**src/rtl/body_integrator.sv**
```systemverilog
// body_integrator: one semi-implicit Euler timestep over N bodies held in a
// shared 80-bit BRAM. For each body it reads the body word and its force word,
// then updates velocity, then position (using the new velocity), with 16-bit
// saturation, and writes the body back in place. Six cycles per body.
module body_integrator #(
  parameter int N          = 16,
  parameter int ADDR_WIDTH = 16,
  parameter int FORCE_BASE = 400,
  parameter int DT_SHIFT   = 6
) (
  input  logic                  clk,
  input  logic                  reset,
  input  logic                  start,
  output logic                  busy,
  output logic                  done,
  output logic [ADDR_WIDTH-1:0] bram_addr,
  output logic                  bram_rd_en,
  output logic                  bram_wr_en,
  output logic [79:0]           bram_wr_data,
  input  logic [79:0]           bram_rd_data
);

  localparam int IW = (N > 1) ? $clog2(N) : 1;

  typedef enum logic [2:0] {
    IDLE, RD_BODY, CAP_BODY, RD_FORCE, CAP_FORCE, UPDATE, WRITE, DONE
  } state_t;

  state_t state_reg, state_next;

  logic [IW-1:0]      idx_reg;
  logic [79:0]        body_reg;
  logic signed [31:0] fx_reg, fy_reg;
  logic signed [15:0] x_new_reg, y_new_reg, vx_new_reg, vy_new_reg;

  // Upper 16 bits of a force word are padding and carry no information.
  logic unused_force_hi;
  assign unused_force_hi = ^bram_rd_data[79:64];

  // Clamp a sign-extended sum into the signed 16-bit range.
  function automatic logic signed [15:0] sat16(input logic signed [32:0] v);
    if (v > 33'sd32767)       return 16'sh7fff;
    else if (v < -33'sd32768) return 16'sh8000;
    else                      return v[15:0];
  endfunction

  logic signed [15:0] x_cur, y_cur, vx_cur, vy_cur;
  logic signed [31:0] dvx, dvy;
  logic signed [32:0] vx_sum, vy_sum;
  logic signed [15:0] vx_next, vy_next, vx_step, vy_step;
  logic signed [16:0] x_sum, y_sum;
  logic signed [15:0] x_next, y_next;

  assign x_cur  = body_reg[79:64];
  assign y_cur  = body_reg[63:48];
  assign vx_cur = body_reg[47:32];
  assign vy_cur = body_reg[31:16];

  // Velocity first: v' = sat(v + (a >>> shift)), widened so the sum never wraps.
  assign dvx     = fx_reg >>> DT_SHIFT;
  assign dvy     = fy_reg >>> DT_SHIFT;
  assign vx_sum  = {{17{vx_cur[15]}}, vx_cur} + {dvx[31], dvx};
  assign vy_sum  = {{17{vy_cur[15]}}, vy_cur} + {dvy[31], dvy};
  assign vx_next = sat16(vx_sum);
  assign vy_next = sat16(vy_sum);

  // Position uses the already-updated velocity (semi-implicit Euler).
  assign vx_step = vx_next >>> DT_SHIFT;
  assign vy_step = vy_next >>> DT_SHIFT;
  assign x_sum   = {x_cur[15], x_cur} + {vx_step[15], vx_step};
  assign y_sum   = {y_cur[15], y_cur} + {vy_step[15], vy_step};
  assign x_next  = sat16({{16{x_sum[16]}}, x_sum});
  assign y_next  = sat16({{16{y_sum[16]}}, y_sum});

  // State register and datapath captures for the current phase.
  always_ff @(posedge clk) begin
    if (reset) begin
      state_reg  <= IDLE;
      idx_reg    <= '0;
      body_reg   <= '0;
      fx_reg     <= '0;
      fy_reg     <= '0;
      x_new_reg  <= '0;
      y_new_reg  <= '0;
      vx_new_reg <= '0;
      vy_new_reg <= '0;
    end else begin
      state_reg <= state_next;
      case (state_reg)
        IDLE, DONE: if (start) idx_reg <= '0;
        CAP_BODY:   body_reg <= bram_rd_data;
        CAP_FORCE: begin
          fx_reg <= bram_rd_data[63:32];
          fy_reg <= bram_rd_data[31:0];
        end
        UPDATE: begin
          x_new_reg  <= x_next;
          y_new_reg  <= y_next;
          vx_new_reg <= vx_next;
          vy_new_reg <= vy_next;
        end
        WRITE:      idx_reg <= idx_reg + 1'b1;
        default:    ;
      endcase
    end
  end

  // Next-state sequencing and BRAM strobes, decoded from the current state.
  always_comb begin
    state_next   = state_reg;
    bram_addr    = '0;
    bram_rd_en   = 1'b0;
    bram_wr_en   = 1'b0;
    bram_wr_data = '0;
    busy         = 1'b1;
    done         = 1'b0;
    case (state_reg)
      IDLE: begin
        busy = 1'b0;
        if (start) state_next = RD_BODY;
      end
      RD_BODY: begin
        bram_rd_en = 1'b1;
        bram_addr  = ADDR_WIDTH'(idx_reg);
        state_next = CAP_BODY;
      end
      CAP_BODY:  state_next = RD_FORCE;
      RD_FORCE: begin
        bram_rd_en = 1'b1;
        bram_addr  = ADDR_WIDTH'(FORCE_BASE) + ADDR_WIDTH'(idx_reg);
        state_next = CAP_FORCE;
      end
      CAP_FORCE: state_next = UPDATE;
      UPDATE:    state_next = WRITE;
      WRITE: begin
        // Never write while reset is asserted, even if the state says WRITE.
        bram_wr_en   = !reset;
        bram_addr    = ADDR_WIDTH'(idx_reg);
        bram_wr_data = {x_new_reg, y_new_reg, vx_new_reg, vy_new_reg, body_reg[15:0]};
        state_next   = (idx_reg == IW'(N - 1)) ? DONE : RD_BODY;
      end
      DONE: begin
        busy = 1'b0;
        done = 1'b1;
        if (start) state_next = RD_BODY;
      end
      default: state_next = IDLE;
    endcase
  end

endmodule

```
**config.mk**
```make
export PLATFORM = ihp-sg13g2
export DESIGN_NAME = body_integrator
export DESIGN_NICKNAME = d
export VERILOG_FILES = /design/src/rtl/body_integrator.sv
export SDC_FILE = /design/constraint.sdc
export NUM_CORES = 1
export LEC_CHECK = 0
export ABC_AREA = 1
export ABC_CLOCK_PERIOD_IN_PS = 8300
export BUFFER_PORTS_ARGS = -buffer_cell sg13g2_buf_2
export CAP_MARGIN = 15
export CORE_UTILIZATION = 35
export DETAILED_ROUTE_END_ITERATION = 16
export PLACE_DENSITY_LB_ADDON = 0.3
export REMOVE_ABC_BUFFERS = 1
export SYNTH_ARGS = -nofsm -noshare
export SYNTH_HDL_FRONTEND = slang
export SYNTH_SLANG_ARGS = --single-unit
```
**constraint.sdc**
```tcl
create_clock -name clk -period 8.3 [get_ports clk]
set_clock_uncertainty 0.2 [all_clocks]
set_input_delay 0.415 -clock clk [delete_from_list [all_inputs] [get_ports clk]]
set_output_delay 0.415 -clock clk [all_outputs]
set_load 0.05 [all_outputs]
```
==> results.md <==
* Metal4 routed WL at between 600 and 700 um
* GPL Wtd Cong at 0.481
* Final setup viols at 0
* Grt total ovfl at 0
* Netlist Area Pre-Place at 22900 um^2
* N_diodes at 0
* Average size of a mapped cell at around 14 um^2
* Hold WC Path Type: in2reg
* Root Buffer: buf_8
* Synth top area share at 0.435
* Hpwl dp at 39600 um
* Post-synth top cells: inv_1 (231), o21ai_1 (212), nand2_1 (208)
* Data arrival, critical path at approximately 4.8 ns
* Ys flop type: dfrbpq_1
* Pin count of the biggest net entering global routing at 9
* Area grow syn2layout at 19.7%
* Cell mode on critical path: nand2_2
* Net Sw Power at 0.662 mW
* Lkg Pwr at ~2400 nW
* Routed vias/inst at 5.27
* Routed WL at around 48000 um
* Internal at 2.16 mW
* First-pass GRT wire length at 74600 um
* Worst Max-Slew Pin Slew at 0.412 ns
* Clk sinks at 203
* Max reg flops at 80
* Setup Crit Path Kind: reg2reg
* Status: finished, final reports clean
* Max_slew headroom at 0.836
* YS warnings at 1
* Standard-cell rows at 67
* Max-cap violations at 0
* DRC errors left at 0
* Combinational share of power at 0.193
* Crit start category: flip-flop
* Die area at ~84000 um^2
* Maximum clock rate at approximately 0.21 GHz
* RSZ-0062 raised after global routing: no
* Hold_buf cts at 0
* I/O Buffers at roughly 170
* CTS Buffer Depth at 3
* Die Ht at ~290 um
* CTS tree: built
* Later-pin clock latency in the skew report at 0.31 ns
* Final Hold Vio Count at 0
* Largest stage delay on the critical path at around 0.27 ns
* Post-CTS Setup Repair Bufs at 0
* Finished Cell Area at 27400 um^2
* Slew Limit Fails at 0
* Post-cts sizing count at 0
* Pwr/cell area at 103 nW/um^2
* Max-fanout violation count at 0
* Post-route minimum period at 4.83 ns
* Initial antenna violation count at 0
* Distinct cells, synth at 36
* Sequential power share at 0.507
* H-tree levels at 2
* Tapcells at 0
* Core area at 64600 um^2
* Top post-synthesis cells by area: dfrbpq_1 (43%), o21ai_1 (8.4%), a21oi_1 (7.7%), nand2_1 (6.6%), inv_1 (5.5%)
* Total number of vias at 11200
* Initial Util at 0.354
* Metal3 wire length at ~20000 um
* Post-DP Area at 25900 um^2
* Count leader, synth: inv_1
* Drt pass-1 iters at 4
* Final Net Count at 2199
* Fraction of layout cells with a size suffix above 1 at 0.158
* Die Span X at roughly 290 um
* Clock Power Share at 0.301
* Post-synthesis sequential area ratio at 0.435
* Max stage delay cell, worst path: buf_1
* WL/cell at 22.7 um
* Top-level I/O count at around 180
* Sw Share at 0.234
* Vias in the first global route at about 11000
* Iteration-0 DRC Markers at 425
* Largest area contributor in the netlist: dfrbpq_1
* Crit end category: flip-flop
* Cells after synthesis at 1682
* Worst-path clk slew at approximately 0.03 ns
* Worst Path Required at 8.28 ns
* Critical Path Fanout Max at 8
* Num CTS Buffers at 31
* DRT Metal2 WL at 26800 um
* Antenna Nets Post-Route at 0
* Max rail drop VDD at 2190 uV
* Period utilisation layout at 0.582
* Final hold slack at 0.0829 ns
* Yosys reg bits at 203
* Total GRT Usage at 0.0736
* Setup_tns at 0 ns
final timing paths:
check / endpoint / cells after the start / startpoint / slack (ns)
worst max-delay path: y_new_reg[0]$_SDFFE_PP0P_ / 49 / body_reg[17]$_SDFFE_PP0P_ / 3.47
worst min-delay path: fy_reg[15]$_SDFFE_PP0P_ / 3 / bram_rd_data[15] / 0.08
worst max register to register: y_new_reg[0]$_SDFFE_PP0P_ / 49 / body_reg[17]$_SDFFE_PP0P_ / 3.47
worst min register to register: body_reg[8]$_SDFFE_PP0P_ / 2 / body_reg[8]$_SDFFE_PP0P_ / 0.09
cell type report:
| class | instances | area (um^2) |
|---|---|---|
| multi-input combinational | 1142 | 10700 |
| fill | 4157 | 37200 |
| tie | 212 | 1540 |
| sequential | 203 | 9940 |
| timing repair buffer | 292 | 2430 |
| inverter | 234 | 1280 |
| clock buffer | 34 | 1430 |
power groups by stage:
stage / clock (mW) / combinational, mW / sequential, mW
after floorplan: 0 / 0.428 / 1.44
after global placement: 0 / 0.536 / 1.44
after detailed placement: 0 / 0.544 / 1.44
after CTS: 0.863 / 0.546 / 1.43
after global routing: 0.900 / 0.616 / 1.44
final: 0.850 / 0.544 / 1.43
layer usage:
metal   up-vias  share of wire  GRT usage
Metal2     4886           0.56      0.185
Metal1     6184              -          -
Metal3       87           0.43      0.116
Metal4        0          0.013   0.000406
Metal5        -              0          0
per-stage QoR:
stage / total power, mW / worst slack [ns] / cells / utilization
floorplan: 1.87 / 4.09 / 1791 / -
global placement: 1.98 / 3.60 / 2083 / 0.402
detailed placement: 1.99 / 3.49 / 2083 / 0.402
CTS: 2.84 / 3.48 / 2117 / 0.424
global route: 2.95 / 2.83 / 2117 / 0.424
finish: 2.83 / 3.47 / 2117 / 0.424
cells in the final DEF, fill, tap and decap left out, drive strengths merged, types with 4 or more instances in the layout:
| master | netlist | final |
|---|---|---|
| a21oi | 218 | 218 |
| a221oi | 14 | 14 |
| buf | 100 | 326 |
| dfrbpq | 203 | 203 |
| inv | 234 | 234 |
| nand2 | 294 | 294 |
| nand2b | 20 | 20 |
| nand3 | 66 | 66 |
| nand3b | 5 | 5 |
| nand4 | 4 | 4 |
| nor2 | 121 | 121 |
| nor2b | 74 | 74 |
| nor3 | 8 | 8 |
| o21ai | 212 | 212 |
| or2 | 6 | 6 |
| tiehi | 1 | 203 |
| tielo | 1 | 9 |
| xnor2 | 57 | 57 |
| xor2 | 35 | 35 |
kinds of logic after synthesis:
logic type | Yosys count | synth area share
xor+xnor | 92 | 0.0584
flops | 203 | 0.435
other cells | 2 | 0.000635
compound gates | 448 | 0.187
simple gates | 602 | 0.224
buf+inv | 335 | 0.0949
worst max-delay path, delay by kind of cell, from the launching register on:
family / cells / cell delay, ns
XOR/XNOR: 2 / 0.24
AND/OR/NAND/NOR: 41 / 3.26
flip-flops: 1 / 0.19
AO/OA/AOI/OAI: 4 / 0.38
buffers and inverters: 2 / 0.46
(Power assumes the default switching activity.)
